--- src/rtl/pov_fetch_pkg.sv ---
// pov_fetch_pkg
//   Shared definitions for the POV column fetcher:
//   - fetch_state_e : fetcher FSM states (IDLE / ISSUE / DRAIN)
//   - DEF_*         : default parameter values for the fetcher
//   - entry_w/sop_pos/eop_pos : layout of one output FIFO entry,
//                     {eop, sop, data}, with data in the low DATA_W bits.
package pov_fetch_pkg;

  typedef enum logic [1:0] {
    S_IDLE  = 2'd0,
    S_ISSUE = 2'd1,
    S_DRAIN = 2'd2
  } fetch_state_e;

  localparam int DEF_ADDR_W        = 13;
  localparam int DEF_DATA_W        = 32;
  localparam int DEF_WORDS_PER_COL = 8;
  localparam int DEF_NUM_COLS      = 160;
  localparam int DEF_BASE_ADDR     = 0;
  localparam int DEF_FIFO_DEPTH    = 4;
  localparam int DEF_COL_W         = 8;

  // FIFO entry = {eop, sop, data[data_w-1:0]}
  function automatic int entry_w(input int data_w);
    return data_w + 2;
  endfunction

  function automatic int sop_pos(input int data_w);
    return data_w;
  endfunction

  function automatic int eop_pos(input int data_w);
    return data_w + 1;
  endfunction

endpackage

--- src/rtl/pov_fetch_fifo.sv ---
// pov_fetch_fifo
//   Synchronous show-ahead FIFO: the oldest entry is always visible on
//   `head` while `empty` is low; `pop` consumes it at the clock edge.
//   A push into a full FIFO is accepted only when a pop happens in the
//   same cycle. All flags are registered.
// Ports:
//   clk, reset         : clock, synchronous active-high reset (clears all)
//   push, push_data    : write request and entry
//   pop                : consume head (ignored when empty)
//   head               : oldest entry
//   count, full, empty : occupancy
module pov_fetch_fifo #(
  parameter int WIDTH = 34,
  parameter int DEPTH = 4
) (
  input  logic                    clk,
  input  logic                    reset,
  input  logic                    push,
  input  logic [WIDTH-1:0]        push_data,
  input  logic                    pop,
  output logic [WIDTH-1:0]        head,
  output logic [$clog2(DEPTH):0]  count,
  output logic                    full,
  output logic                    empty
);

  localparam int PTR_W = $clog2(DEPTH);
  localparam int CNT_W = PTR_W + 1;

  logic [WIDTH-1:0] mem [DEPTH];
  logic [PTR_W-1:0] wr_ptr;
  logic [PTR_W-1:0] rd_ptr;
  logic             pop_eff;
  logic             push_eff;
  logic [CNT_W-1:0] count_n;

  always_comb begin
    pop_eff  = pop & ~empty;
    push_eff = push & (~full | pop_eff);
    count_n  = count + CNT_W'(push_eff) - CNT_W'(pop_eff);
  end

  always_ff @(posedge clk) begin
    if (reset) begin
      for (int i = 0; i < DEPTH; i++) mem[i] <= '0;
      wr_ptr <= '0;
      rd_ptr <= '0;
      count  <= '0;
      full   <= 1'b0;
      empty  <= 1'b1;
    end else begin
      if (push_eff) begin
        mem[wr_ptr] <= push_data;
        wr_ptr      <= wr_ptr + PTR_W'(1);
      end
      if (pop_eff) rd_ptr <= rd_ptr + PTR_W'(1);
      count <= count_n;
      empty <= (count_n == '0);
      full  <= (count_n == CNT_W'(DEPTH));
    end
  end

  assign head = mem[rd_ptr];

endmodule

--- src/rtl/pov_column_fetcher.sv ---
// pov_column_fetcher
//   Avalon-MM read master that fetches one image column (WORDS_PER_COL
//   consecutive 32-bit words) and emits it as one Avalon-ST packet.
//   Reads are pipelined; a read is only issued while the output FIFO has
//   room for every word already in flight, so sink back-pressure can never
//   overflow returned data.
// Ports:
//   clk, reset          : clock, synchronous active-high reset
//   start, column       : column request (accepted only while idle)
//   busy                : column in progress
//   err_range           : one-cycle pulse for an out-of-range column
//   avm_*               : Avalon-MM read master
//   src_*               : Avalon-ST source (valid/ready, sop/eop)
//   dbg_state           : current FSM state
//
// Handshakes: an Avalon-MM read transfers when avm_read=1 and
// avm_waitrequest=0 in the same cycle; address and read are held while
// waitrequest is high. A stream word transfers when src_valid=1 and
// src_ready=1 in the same cycle; src_valid, data and flags never change
// while src_valid=1 and src_ready=0.
module pov_column_fetcher
  import pov_fetch_pkg::*;
#(
  parameter int ADDR_W        = DEF_ADDR_W,
  parameter int DATA_W        = DEF_DATA_W,
  parameter int WORDS_PER_COL = DEF_WORDS_PER_COL,
  parameter int NUM_COLS      = DEF_NUM_COLS,
  parameter int BASE_ADDR     = DEF_BASE_ADDR,
  parameter int FIFO_DEPTH    = DEF_FIFO_DEPTH,
  parameter int COL_W         = DEF_COL_W
) (
  input  logic              clk,
  input  logic              reset,
  input  logic              start,
  input  logic [COL_W-1:0]  column,
  output logic              busy,
  output logic              err_range,
  output logic [ADDR_W-1:0] avm_address,
  output logic              avm_read,
  input  logic              avm_waitrequest,
  input  logic [DATA_W-1:0] avm_readdata,
  input  logic              avm_readdatavalid,
  output logic [DATA_W-1:0] src_data,
  output logic              src_valid,
  input  logic              src_ready,
  output logic              src_startofpacket,
  output logic              src_endofpacket,
  output fetch_state_e      dbg_state
);

  localparam int LOG_W   = $clog2(WORDS_PER_COL);
  localparam int IDX_W   = LOG_W + 1;
  localparam int CNT_W   = $clog2(FIFO_DEPTH) + 1;
  localparam int BASE_W  = COL_W + LOG_W;
  localparam int ENTRY_W = entry_w(DATA_W);
  localparam int SOP_B   = sop_pos(DATA_W);
  localparam int EOP_B   = eop_pos(DATA_W);

  fetch_state_e        state, state_n;
  logic [BASE_W-1:0]   word_base, word_base_n;
  logic [IDX_W-1:0]    issue_idx, issue_idx_n;
  logic [IDX_W-1:0]    rx_idx;
  logic [CNT_W-1:0]    outstanding, outstanding_n;
  logic [CNT_W-1:0]    fifo_count, fifo_count_n;
  logic                fifo_full, fifo_empty;
  logic [ENTRY_W-1:0]  push_entry, head_entry;
  logic                col_ok, accept_start;
  logic                issue_acc, rx_acc, pop_acc, eop_acc;
  logic                read_n;
  logic [31:0]         word_sum;
  logic [ADDR_W-1:0]   addr_n;

  always_comb begin
    col_ok       = 32'(column) < 32'(NUM_COLS);
    accept_start = (state == S_IDLE) && start && col_ok;
    issue_acc    = avm_read & ~avm_waitrequest;
    // Returned data is only meaningful while a column is in progress;
    // anything arriving while idle (e.g. after a reset) is dropped.
    rx_acc       = avm_readdatavalid & (state != S_IDLE);
    pop_acc      = src_valid & src_ready;
    eop_acc      = pop_acc & src_endofpacket;

    outstanding_n = outstanding + CNT_W'(issue_acc) - CNT_W'(rx_acc);
    fifo_count_n  = fifo_count + CNT_W'(rx_acc) - CNT_W'(pop_acc);

    state_n     = state;
    word_base_n = word_base;
    issue_idx_n = issue_idx;

    case (state)
      S_IDLE: begin
        if (accept_start) begin
          state_n     = S_ISSUE;
          word_base_n = {column, {LOG_W{1'b0}}};
          issue_idx_n = '0;
        end
      end
      S_ISSUE: begin
        if (issue_acc) begin
          issue_idx_n = issue_idx + IDX_W'(1);
          if (issue_idx == IDX_W'(WORDS_PER_COL - 1)) state_n = S_DRAIN;
        end
      end
      S_DRAIN: begin
        if (eop_acc) state_n = S_IDLE;
      end
      default: state_n = S_IDLE;
    endcase

    // A stalled request is held regardless of credits: while it waits,
    // FIFO + outstanding can only shrink, so its credit stays reserved.
    read_n = (state_n == S_ISSUE) &&
             ((avm_read && avm_waitrequest) ||
              ((32'(fifo_count_n) + 32'(outstanding_n)) < 32'(FIFO_DEPTH)));

    word_sum = 32'(word_base_n) + 32'(issue_idx_n);
    addr_n   = (state_n == S_ISSUE) ?
               ADDR_W'(32'(BASE_ADDR) + (word_sum << 2)) : avm_address;

    push_entry = {(rx_idx == IDX_W'(WORDS_PER_COL - 1)),
                  (rx_idx == '0),
                  avm_readdata};
  end

  always_ff @(posedge clk) begin
    if (reset) begin
      state       <= S_IDLE;
      word_base   <= '0;
      issue_idx   <= '0;
      rx_idx      <= '0;
      outstanding <= '0;
      busy        <= 1'b0;
      err_range   <= 1'b0;
      avm_read    <= 1'b0;
      avm_address <= ADDR_W'(BASE_ADDR);
    end else begin
      state       <= state_n;
      word_base   <= word_base_n;
      issue_idx   <= issue_idx_n;
      outstanding <= outstanding_n;
      busy        <= (state_n != S_IDLE);
      err_range   <= (state == S_IDLE) && start && !col_ok;
      avm_read    <= read_n;
      avm_address <= addr_n;
      if (accept_start)  rx_idx <= '0;
      else if (rx_acc)   rx_idx <= rx_idx + IDX_W'(1);
      // The credit rule must make an overflowing push impossible.
      assert (!(rx_acc && fifo_full && !pop_acc));
    end
  end

  pov_fetch_fifo #(
    .WIDTH (ENTRY_W),
    .DEPTH (FIFO_DEPTH)
  ) u_fifo (
    .clk       (clk),
    .reset     (reset),
    .push      (rx_acc),
    .push_data (push_entry),
    .pop       (src_ready),
    .head      (head_entry),
    .count     (fifo_count),
    .full      (fifo_full),
    .empty     (fifo_empty)
  );

  assign src_valid         = ~fifo_empty;
  assign src_data          = head_entry[DATA_W-1:0];
  assign src_startofpacket = head_entry[SOP_B];
  assign src_endofpacket   = head_entry[EOP_B];
  assign dbg_state         = state;

endmodule

--- config.mk ---
export PLATFORM = asap7
export DESIGN_NAME = pov_column_fetcher
export DESIGN_NICKNAME = d
export VERILOG_FILES = /design/src/rtl/pov_fetch_pkg.sv /design/src/rtl/pov_fetch_fifo.sv /design/src/rtl/pov_column_fetcher.sv
export SDC_FILE = /design/constraint.sdc
export NUM_CORES = 1
export LEC_CHECK = 0
export BUFFER_PORTS_ARGS = -buffer_cell BUFx2_ASAP7_75t_R
export CAP_MARGIN = 10
export CORE_MARGIN = 1
export CORE_UTILIZATION = 45
export CORNER = BC
export CTS_CLUSTER_SIZE = 8
export DETAILED_ROUTE_END_ITERATION = 8
export PLACE_DENSITY = 0.71
export SLEW_MARGIN = 15
export SYNTH_ARGS = -nofsm -noshare
export SYNTH_HDL_FRONTEND = slang
export SYNTH_SLANG_ARGS = --single-unit
--- constraint.sdc ---
# times in ps, capacitances in fF
create_clock -name clk -period 320 [get_ports clk]
set_input_delay 64 -clock clk [delete_from_list [all_inputs] [get_ports clk]]
set_output_delay 64 -clock clk [all_outputs]
set_load 1 [all_outputs]
## Word level (Yosys, flattened, before mapping)

Memories as Yosys holds them, arrays and structs flattened. A register that Yosys moved wholly into a read port is not among the register bits.
Cells that the tools add are included.

| storage, ports and cells | value |
|---|---|
| register bits | 47 |
| bits in writable memories | 136 |
| input bits | 46 |
| logic and storage cells | 78 |
| memories kept | 1 |

| cells by class | value |
|---|---|
| $add $sub $neg | 12 |
| $lt $le $gt $ge | 2 |
| equal/unequal tests | 6 |
| multiplexer cells | 20 |
| bitwise gates (word level) | 9 |
| reductions and logical operators | 14 |

Memory list:

| memory | words | bits a word | read ports | clocked after Yosys merged registers in | write ports | RTL line | text |
|---|---|---|---|---|---|---|---|
| u_fifo.mem | 4 | 34 | 1 | 1 | 4 | pov_fetch_fifo.sv:30 | `logic [WIDTH-1:0] mem [DEPTH];` |

Operator list:

| cell | count |
|---|---|
| 34-bit two-way mux | 1 |
| 34-bit OR reduction | 1 |
| 11-bit two-way mux | 2 |
| 2-bit two-way mux | 7 |
| 11-bit by 4-bit adder with 11-bit output | 1 |
| 3-bit by 1-bit adder with 3-bit output | 3 |
| 3-bit by 1-bit subtractor with 3-bit output | 3 |
| 4-bit by 1-bit adder with 4-bit output, second input constant | 2 |
| 4-bit by 3-bit equality test with 1-bit output, second input constant | 2 |
| 8-bit < comparator, second input constant | 1 |
| 4-bit two-way mux | 2 |
| 4-bit one-hot mux with 2 select lines | 1 |
| 1-bit two-way mux | 6 |
| 2-bit one-hot mux with 3 select lines | 1 |
| 1-bit bitwise AND | 5 |
| 1-bit logical AND | 5 |
| 2-bit by 1-bit adder with 2-bit output, second input constant | 2 |
| 3-bit by 3-bit adder with 4-bit output | 1 |
| 2-bit by 1-bit equality test with 1-bit output, second input constant | 2 |
| 4-bit zero test | 1 |
| 4-bit by 3-bit < comparator with 1-bit output, second input constant | 1 |
| 2-bit nonzero test | 2 |
| 3-bit equality test, second input constant | 1 |
| 3-bit zero test | 1 |
| other kinds (7) | 9 |

## Longest topological paths before layout

Gate-level depths: netlist (run 1).

| logic depth | value |
|---|---|
| depth in word-level cells | 9 |
| depth in mapped cells | 10 |

## Cells and area by module

From an unflattened synthesis (run 1), not the netlist that was laid out.

| second synthesis, totals | value |
|---|---|
| cell total of the unflattened synthesis | 1032 |
| area total of the unflattened synthesis | 139.210 µm² |

By module, submodules not included:

| module | times used | cells each | area each (µm²) | seq. area each (µm²) |
|---|---|---|---|---|
| pov_fetch_fifo | 1 | 769 | 106.769 | 42.865 |
| pov_column_fetcher | 1 | 263 | 32.440 | 11.081 |

## Least setup slack after synthesis (run 1)

Ideal clock, no wire load.

| timing | value |
|---|---|
| kind | input -> register |
| from | input port avm_waitrequest |
| to | register avm_address[10] |
| library setup time | 14.9 ps |
| arrival | 262.5 ps |
| setup slack | 42.6 ps |
| stages on the path | 8 |
| path buffers | 0 |
| cells stage by stage | OR4x1 -> OR3x2 -> AND2x4 -> OR4x1 -> OA221x2 -> NOR3x2 -> AND5x1 -> OR3x2 |

| between the ends | value |
|---|---|
| longest elaborated chain between the ends | 5 |
| elaborated cells on any way between the ends | 8 |

RTL lines:

| element | RTL line | text |
|---|---|---|
| start: declaration | pov_column_fetcher.sv:40 | `input logic avm_waitrequest,` |
| 1-bit NOT (*) | pov_column_fetcher.sv:76 | `issue_acc = avm_read & ~avm_waitrequest;` |
| 1-bit bitwise AND (*) | pov_column_fetcher.sv:76 |  |
| 4-bit two-way mux / 2-bit two-way mux (equally long branches) | pov_column_fetcher.sv:99 | `if (issue_acc) begin` |
| 4-bit one-hot mux with 2 select lines / 2-bit one-hot mux with 3 select lines (equally long branches) | pov_column_fetcher.sv:90 | `case (state)` |
| 11-bit by 4-bit adder with 11-bit output / 2-bit by 1-bit equality test with 1-bit output (equally long branches) | pov_column_fetcher.sv:116, pov_column_fetcher.sv:117 |  |
| end signal: assignment | pov_column_fetcher.sv:135 | `avm_address <= ADDR_W'(BASE_ADDR);` |
| end signal: assignment | pov_column_fetcher.sv:144 | `avm_address <= addr_n;` |
| end: declaration | pov_column_fetcher.sv:38 | `output logic [ADDR_W-1:0] avm_address,` |

Mark *: on every way between the ends. The rest lies on a longest branch, timed or not.
A chain may end at the register's enable or synchronous reset.

==> impl_metrics.json, run 1 <==
{
  "ant_nets": 0,
  "start_kind": "flip-flop",
  "power_frac_comb": 0.219,
  "grt_pass1_vias": 8116,
  "min_to": "u_fifo.mem[1][9]",
  "skew_ps": 5.00,
  "fin_crit_sh": 1.00,
  "hold_class": "input port to flip-flop",
  "powerDensity_nw_per_um2": 15800,
  "vias": 8722,
  "die_x_um": 18.9,
  "grt_pass1_wl_um": 3970,
  "yosys.cell_types.count": 39,
  "synth_area_per_cell_sq_um": 0.127,
  "p_int_mw": 1.58,
  "n_fill_cell": 1387,
  "ff2ff_path_depth": 8,
  "wl_m4_um": 206,
  "ys_top_cells_by_area": "DFFHQNx1 (42%), AO21x1 (10%), OA21x2 (6.2%)",
  "htreeDepth": 4,
  "gr-total-overflow": 0,
  "cts_setup_buffers": 0,
  "cts_tree": "done",
  "clock_latency_ps": 64,
  "num_antenna_cells": 0,
  "multi_input_area_sq_um": 63.1,
  "drive_above_1_share": 0.313,
  "clockPowerShare": 0.344,
  "clockBufferDepth": 2,
  "clock-sinks": 185,
  "critPathCaptureType": "primary output",
  "placed_cell_area_sq_um": 136,
  "ios": 99,
  "crit_required_ps": 256,
  "maxCapViolCount": 0,
  "fin_area_sq_um": 143,
  "grt_max_degree": 75,
  "syn-cell-area_sq_um": 129,
  "totalWireLength_um": 2460,
  "wl_m3_um": 1180,
  "reg2reg_to": "u_fifo.mem[1][2]",
  "ctsResizeCount": 0,
  "min_from": "avm_readdata[9]",
  "rrSetupSlack_ps": 31,
  "maxSlewHeadroom": 0.546,
  "dp_hpwl_um": 1640,
  "fin_util": 0.509,
  "status": "finished, violations left",
  "hold_viol_final": 0,
  "violations": "negative setup slack",
  "setup-tns-final_ps": -4.94,
  "design.core.area_sq_um": 282,
  "switching_power_mw": 0.682,
  "synth_seq_cells": 185,
  "drv_slew": 0,
  "viasPerCell": 7.17,
  "rows": 62,
  "worstPathMaxFanout": 74,
  "port_buffers": 96,
  "tightest_slew_ps": 145,
  "drcViolationCount": 0,
  "post_drt_wl_per_cell_um": 2.02,
  "rsz0062_at_grt": "yes",
  "dieArea_sq_um": 358,
  "gp_congestion": 0.530,
  "hold_ws_ps": 13.6,
  "grt_usage": 0.0847,
  "wl_m2_um": 1010,
  "max_freq_mhz": 3110,
  "worstSetupPathType": "flip-flop to primary output",
  "synthToLayoutAreaGrowth_pct": 11.3,
  "seq_area_frac_synth": 0.419,
  "switching_share": 0.301,
  "die_h_um": 18.9,
  "netlist_instances": 1013,
  "drt-initial-drc-count": 264,
  "ir_worst_vdd_mv": 4.18,
  "final-seq-area_sq_um": 54.0,
  "finalCriticalPeriod_ps": 321,
  "drt_first_pass_iters": 4,
  "seq_power_share": 0.437,
  "initial_core_util": 0.457,
  "fin_nets": 1128,
  "r2r-start": "dbg_state[0]",
  "cts_root_buffer": "BUFx4",
  "worst_ep_arrival_time_ps": 257,
  "min_path_cells": 2,
  "post-route-worst-setup-slack_ps": -1.40,
  "yosysTopAreaCell": "DFFHQNx1",
  "cts.clk_slew.worst_paths_ps": 17,
  "setup_viol": 5,
  "p_leak_nw": 94.5,
  "synth_warnings": 1,
  "synth_top_area_frac": 0.419,
  "cts_buffers": 17,
  "cts_hold_buf": 0
}
registers in the layout, summed over array words and instances (netlist names), 2 cells and up, named ones only:
register       count
u_fifo.rd_ptr      2
dbg_state          2
u_fifo.wr_ptr      2
avm_address       11
outstanding        3
issue_idx          4
u_fifo.mem       136
word_base         11
rx_idx             4
u_fifo.count       3
metal layers:
metal	global-route usage	vias to the layer above	part of all wire
M1	-	3516	-
M2	0.201	4729	0.41
M3	0.169	409	0.48
M4	0.0216	68	0.084
M5	0.0224	0	0.025
M6	0	0	0
M7	0	-	0
cell usage after synthesis:
master,instances
AND2x2,24
AND2x4,1
AND2x6,1
AND3x1,50
AND3x2,1
AND4x1,2
AND5x1,1
AO211x2,2
AO21x1,150
AO22x1,35
AO32x1,4
AOI211x1,4
AOI21x1,8
BUFx2,69
BUFx4f,1
BUFx6f,2
DFFHQNx1,185
FAx1,2
INVx1,142
INVx2,2
MAJx2,3
NAND2x1,45
NOR2x1,63
NOR3x1,1
NOR3x2,1
OA211x2,41
OA21x2,78
OA221x2,1
OA31x2,4
OAI21x1,42
OR2x2,4
OR3x1,6
OR3x2,2
OR4x1,8
OR5x1,2
TIELOx1,1
XNOR2x1,1
XNOR2x2,18
XOR2x2,6
worst max-delay path: stages, from the launching register on:
cell,delay (ps)
DFFHQNx3,52
BUFx6f,26
OA211x2,48
AO21x1,16
BUFx2,14
cells by family (layout without fill, tap and decap cells):
| group | after synthesis | count (layout) | synth area share |
|---|---|---|---|
| AOI/OAI and AO/OA | 369 | 369 | 0.303 |
| xor gates and xnor gates | 25 | 25 | 0.0312 |
| adders and majority gates | 5 | 5 | 0.00622 |
| buffers and inverters | 216 | 295 | 0.0913 |
| DFF | 185 | 185 | 0.419 |
| other | 1 | 2 | 0.000339 |
| and+or+nand+nor | 212 | 212 | 0.149 |
power by group through the flow:
| stage | Clock, mW | Sequential (mW) | Combinational [mW] |
|---|---|---|---|
| after floorplan | 0 | 1.01 | 0.418 |
| final | 0.779 | 0.989 | 0.496 |
| after global placement | 0 | 1.02 | 0.494 |
| after global routing | 0.812 | 0.991 | 0.520 |
| after detailed placement | 0 | 1.02 | 0.496 |
| after CTS | 0.786 | 0.990 | 0.498 |
area by class of cell:
class                   count  share of cell area
clock buffers              18              0.0265
clock inverters            14              0.0219
inverters                 144              0.0441
multi-input cells         611               0.440
flip-flops and latches    185               0.376
well taps                 124              0.0252
tie cells                   2            0.000610
repair buffers            119              0.0653
through the flow:
step           instances  power [mW]  worst slack [ps]
2_1_floorplan       1014        1.43              42.6
3_3_place_gp        1185        1.51              19.0
3_5_place_dp        1185        1.51              16.6
4_1_cts             1217        2.27              10.6
5_1_grt             1217        2.32             -1.83
6_report            1217        2.26             -1.40
layout by cell type, fill, tap and decap left out, types with 4 or more instances in the layout:
cell        n
INVx1     142
NAND2x1    45
AND3x1     50
OA211x2    41
AOI21x1     8
BUFx10     16
OAI21x1    42
OA21x2     78
NOR2x1     63
AND2x2     24
AO32x1      4
AOI211x1    4
OA31x2      4
BUFx6f      6
OR2x2       4
OR4x1       7
XNOR2x2    18
BUFx3      17
DFFHQNx1  184
OR3x1       6
AO22x1     35
AO21x1    150
XOR2x2      6
BUFx2      96
worst max-delay path by stage:
stage	cells past startpoint	from	end
final	4	flip-flop	src_data[16]
after global routing	4	flip-flop	src_data[31]
after CTS	5	flip-flop	src_data[15]
after detailed placement	9	avm_waitrequest	avm_address[10]
after global placement	9	avm_waitrequest	avm_address[10]
after floorplan	8	avm_waitrequest	avm_address[10]
Power figures use the tool's default switching activity.
==> run 2, diff against run 1 <==
- PLACE_DENSITY: 0.71 -> 0.76
==> run 2 against run 1 <==
The flow now finishes without violations; power increased by 0.70%; clock power increased by 2%; final area decreased by 0.53%; sequential share of layout area increased by 0.20 points; first-iteration DRC count decreased by 16%; die area unchanged; count of clock-buffer cells in the layout increased by 3; critical endpoint is now src_data[13]; highest routed layer unchanged.
==> impl_metrics.json, run 2 (synthesis results as in run 1) <==
{
  "maxCapViolCount": 0,
  "drive_above_1_share": 0.312,
  "critPathCaptureType": "primary output",
  "layout_commonest_cell": "DFFHQNx1",
  "num_antenna_cells": 0,
  "cts.clk_slew.worst_paths_ps": 17,
  "p_total_mw": 2.28,
  "ios": 99,
  "ir_worst_vdd_mv": 4.73,
  "r2r-start": "dbg_state[1]",
  "status": "finished clean",
  "p_leak_nw": 94.6,
  "setup-tns-final_ps": 0,
  "port_buffers": 96,
  "crit_required_ps": 256,
  "fin_nets": 1128,
  "path_buf_inv": 2,
  "largestRegisters": "u_fifo.mem: 136 flops, avm_address: 11 flops, word_base: 11 flops",
  "totalWireLength_um": 2420,
  "rsz0062_at_grt": "no",
  "setup_viol": 0,
  "cts_tree": "done",
  "grt_pass1_wl_um": 3870,
  "slowest_stage": "DFFHQNx3",
  "dieArea_sq_um": 358,
  "reg2reg_to": "u_fifo.mem[0][9]",
  "ant_nets": 0,
  "grt_usage": 0.0825,
  "synthToLayoutAreaGrowth_pct": 10.7,
  "post_drt_wl_per_cell_um": 1.99,
  "grt_max_degree": 81,
  "die_x_um": 18.9,
  "final_cell_mix": "DFFHQNx1 (184), AO21x1 (150), INVx1 (142)",
  "clock_latency_ps": 65,
  "largest-register": "u_fifo.mem",
  "tightest_slew_ps": 137,
  "drcViolationCount": 0,
  "max_freq_mhz": 3150,
  "drv_slew": 0,
  "vias": 8722,
  "ff2ff_path_depth": 8,
  "rows": 62,
  "fin_crit_sh": 0.993,
  "min_path_cells": 2,
  "min_to": "u_fifo.mem[1][17]",
  "critPathTopFamily": "compound AO/OA/AOI/OAI gates",
  "gp_congestion": 0.525,
  "design.core.area_sq_um": 282,
  "viasPerCell": 7.17,
  "rrSetupSlack_ps": 49,
  "clock-sinks": 185,
  "cts_root_buffer": "BUFx4",
  "hold_viol_final": 0,
  "largest_reg_flops": 136,
  "worst_ep_arrival_time_ps": 254,
  "die_h_um": 18.9,
  "clockBufferDepth": 2,
  "slowest_delay_ps": 51,
  "worstSetupPathType": "flip-flop to primary output",
  "finalCriticalPeriod_ps": 318,
  "maxSlewHeadroom": 0.572,
  "grt_pass1_vias": 8096,
  "dp_hpwl_um": 1610,
  "min_from": "avm_readdata[17]",
  "worstPathMaxFanout": 80,
  "critical_path.cell_chain": "BUFx10, OA211x2, AO21x1, BUFx2",
  "htreeDepth": 4,
  "drt_first_pass_iters": 4,
  "start_kind": "flip-flop",
  "gr-total-overflow": 0,
  "powerDensity_nw_per_um2": 16000,
  "drt-initial-drc-count": 221,
  "hold_class": "input port to flip-flop",
  "skew_ps": 5.96,
  "initial_core_util": 0.457,
  "cts_buffers": 17
}
[run 2: metal layers]
metal,global-route usage,wire length [um],vias to the layer above
M2,0.189,950,4713
M3,0.169,1200,422
M1,-,-,3515
M4,0.0228,213,72
M5,0.0212,58,0
M7,0,0,-
M6,0,0,0
[run 2: cell type report]
class / count / area, sq um
tie cells: 2 / 0.0875
well taps: 124 / 3.62
flip-flops and latches: 185 / 54.0
inverters: 144 / 6.33
repair buffers: 119 / 9.24
multi-input cells: 611 / 63.1
clock buffers: 21 / 4.55
clock inverters: 10 / 1.75
fillers: 1394 / 139
[run 2: worst max-delay path by stage]
stage	cells after the start	slack, ps	end	from
2_1_floorplan	8	43	avm_address[10]	avm_waitrequest
6_report	4	2	src_data[13]	flip-flop
3_3_place_gp	9	19	avm_address[10]	avm_waitrequest
5_1_grt	4	1	src_data[11]	flip-flop
4_1_cts	5	12	src_data[4]	flip-flop
3_5_place_dp	9	18	avm_address[10]	avm_waitrequest
[run 2: timing repair]
item,CTS,global route
hold buffers,0,0
endpoints found under the hold margin,0,0
resized for setup,0,2
setup buffers,0,0
setup endpoints to repair,0,10
[run 2: power breakdown]
| part | internal, mW | total [mW] | leakage, nW | switching (mW) |
|---|---|---|---|---|
| Sequential | 0.956 | 0.988 | 30.5 | 0.0319 |
| Clock | 0.430 | 0.797 | 5.33 | 0.366 |
| Combinational | 0.244 | 0.494 | 58.8 | 0.251 |
[run 2: worst reg2reg max path: stages, from the launching register on]
cell      delay (ps)
DFFHQNx1          51
INVx2             26
OA21x2            33
OAI21x1           22
NOR2x1            17
AND3x1            23
INVx1             32
BUFx6f            32
OA21x2            31
[run 2: metrics by stage]
| stage | util | cells | hold WS [ps] | setup slack, ps | area [sq um] |
|---|---|---|---|---|---|
| after floorplan | - | 1014 | 41.8 | 42.6 | 129 |
| after global placement | 0.483 | 1185 | 42.8 | 18.7 | 136 |
| after detailed placement | 0.483 | 1185 | 42.6 | 18.4 | 136 |
| after CTS | 0.506 | 1216 | 11.5 | 11.5 | 143 |
| after global routing | 0.506 | 1216 | 10.7 | 1.11 | 143 |
| final | 0.506 | 1216 | 13.6 | 2.13 | 143 |
==> run 3, diff against run 2 <==
- CELL_PAD_IN_SITES_DETAIL_PLACEMENT: not set -> 0
- CELL_PAD_IN_SITES_GLOBAL_PLACEMENT: not set -> 2
- CORE_UTILIZATION: 45 -> 39
- PLACE_DENSITY: 0.76 -> not set
- PLACE_DENSITY_LB_ADDON: not set -> 0.1
- clock period: 320 -> 365 ps (I/O delays scaled with it)
==> run 3 against run 2 <==
Clock skew fell by 0.84 ps; final area rose by 0.82%; clock power fell by 1%; sequential power fell by 12%; largest power group unchanged.
==> impl_metrics.json, run 3 (synthesis results as in run 1) <==
{
  "status": "finished clean",
  "skew_ps": 5.12,
  "drv_slew": 0,
  "viasPerCell": 7.14,
  "cts_buffers": 17,
  "worst_ep_arrival_time_ps": 274,
  "clock_latency_ps": 66,
  "critPathCaptureType": "primary output",
  "die_x_um": 20.2,
  "cts_tree": "done",
  "grt_pass1_wl_um": 4270,
  "htreeDepth": 4,
  "num_antenna_cells": 0,
  "drcViolationCount": 0,
  "design.core.area_sq_um": 328,
  "tightest_slew_ps": 174,
  "drt-initial-drc-count": 171,
  "gp_congestion": 0.531,
  "post_drt_wl_per_cell_um": 2.28,
  "cts_setup_buffers": 0,
  "synthToLayoutAreaGrowth_pct": 11.6,
  "max_freq_mhz": 2880,
  "setup_viol": 0,
  "finalCriticalPeriod_ps": 347,
  "totalWireLength_um": 2800,
  "cts.clk_slew.worst_paths_ps": 18,
  "hold_class": "input port to flip-flop",
  "largest-register": "u_fifo.mem",
  "n_fill_cell": 1731,
  "grt_max_degree": 49,
  "largestRegisters": "u_fifo.mem: 136 flops, avm_address: 11 flops, word_base: 11 flops",
  "dp_hpwl_um": 1810,
  "worstPathMaxFanout": 34,
  "place_worst_setup_slack_ps": 52.3,
  "rows": 67,
  "ios": 99,
  "fin_nets": 1132,
  "vias": 8787,
  "gr-total-overflow": 0,
  "grt_pass1_vias": 8150,
  "ir_worst_vdd_mv": 3.95,
  "p_leak_nw": 96.5,
  "powerDensity_nw_per_um2": 14600,
  "port_buffers": 96,
  "maxCapViolCount": 0,
  "die_h_um": 20.2,
  "cts_root_buffer": "BUFx4",
  "grt_usage": 0.0841,
  "final_cell_mix": "DFFHQNx1 (184), AO21x1 (150), INVx1 (142)",
  "fin_crit_sh": 0.951,
  "crit_required_ps": 292,
  "initial_core_util": 0.393,
  "clock-sinks": 185,
  "ant_nets": 0,
  "start_kind": "flip-flop",
  "cts_hold_buf": 0,
  "maxSlewHeadroom": 0.457,
  "rsz0062_at_grt": "no",
  "layout_commonest_cell": "DFFHQNx1",
  "dieArea_sq_um": 407,
  "worstSetupPathType": "flip-flop to primary output",
  "setup-tns-final_ps": 0,
  "clockBufferDepth": 2,
  "hold_viol_final": 0,
  "drt_first_pass_iters": 4,
  "post-route-worst-setup-slack_ps": 18.1,
  "drive_above_1_share": 0.315,
  "largest_reg_flops": 136,
  "ctsResizeCount": 0
}
run 3: cell count changes in the layout (fill, tap and decap cells not counted), sizes merged:
cell     previous run  this run
CKINVDC             3         0
INV               151       149
BUF               140       150
run 3: layout make-up:
type / instances / area, sq um / share of cell area
Clock buffer: 27 / 6.12 / 0.0426
Clock inverter: 5 / 0.408 / 0.00284
Inverter: 144 / 6.33 / 0.0440
Multi-Input combinational cell: 611 / 63.1 / 0.439
Sequential cell: 185 / 54.0 / 0.375
Tap cell: 134 / 3.91 / 0.0272
Tie cell: 2 / 0.0875 / 0.000608
Timing Repair Buffer: 123 / 9.89 / 0.0687
run 3: report_power, final:
group,switching (mW),leakage (nW),internal (mW)
Clock,0.303,6.23,0.484
Sequential,0.0350,30.5,0.839
Combinational,0.218,59.8,0.215
run 3: final timing paths:
kind | start | end | slack (ps) | cells after the start
worst max register to register | dbg_state[0] | avm_address[10] | 73 | 9
worst min-delay path | avm_readdata[3] | u_fifo.mem[1][3] | 23 | 2
worst min register to register | u_fifo.mem[0][33] | u_fifo.mem[0][33] | 44 | 2
worst max-delay path | flip-flop | src_endofpacket | 18 | 4
run 3: stage by stage:
stage	utilization	hold slack, ps	cell area, sq um	power [mW]	std cells
floorplan	-	41.8	129	1.25	1014
global placement	0.418	42.8	137	1.34	1199
detailed placement	0.418	43.0	137	1.34	1199
CTS	0.438	21.6	144	2.11	1231
global route	0.438	18.9	144	2.15	1231
finish	0.438	23.1	144	2.09	1231
run 3: layer usage:
layer / track usage / up-vias / routed length [um]
M1: - / 3524 / -
M2: 0.190 / 4883 / 1200
M3: 0.175 / 309 / 1390
M4: 0.0247 / 71 / 156
M5: 0.0184 / 0 / 63
M6: 0 / 0 / 0
M7: 0 / - / 0
run 3: worst max-delay path, cell delays in order (launching register included):
cell,delay (ps)
DFFHQNx1,39
INVx1,64
OA211x2,64
AO21x1,21
BUFx2,17
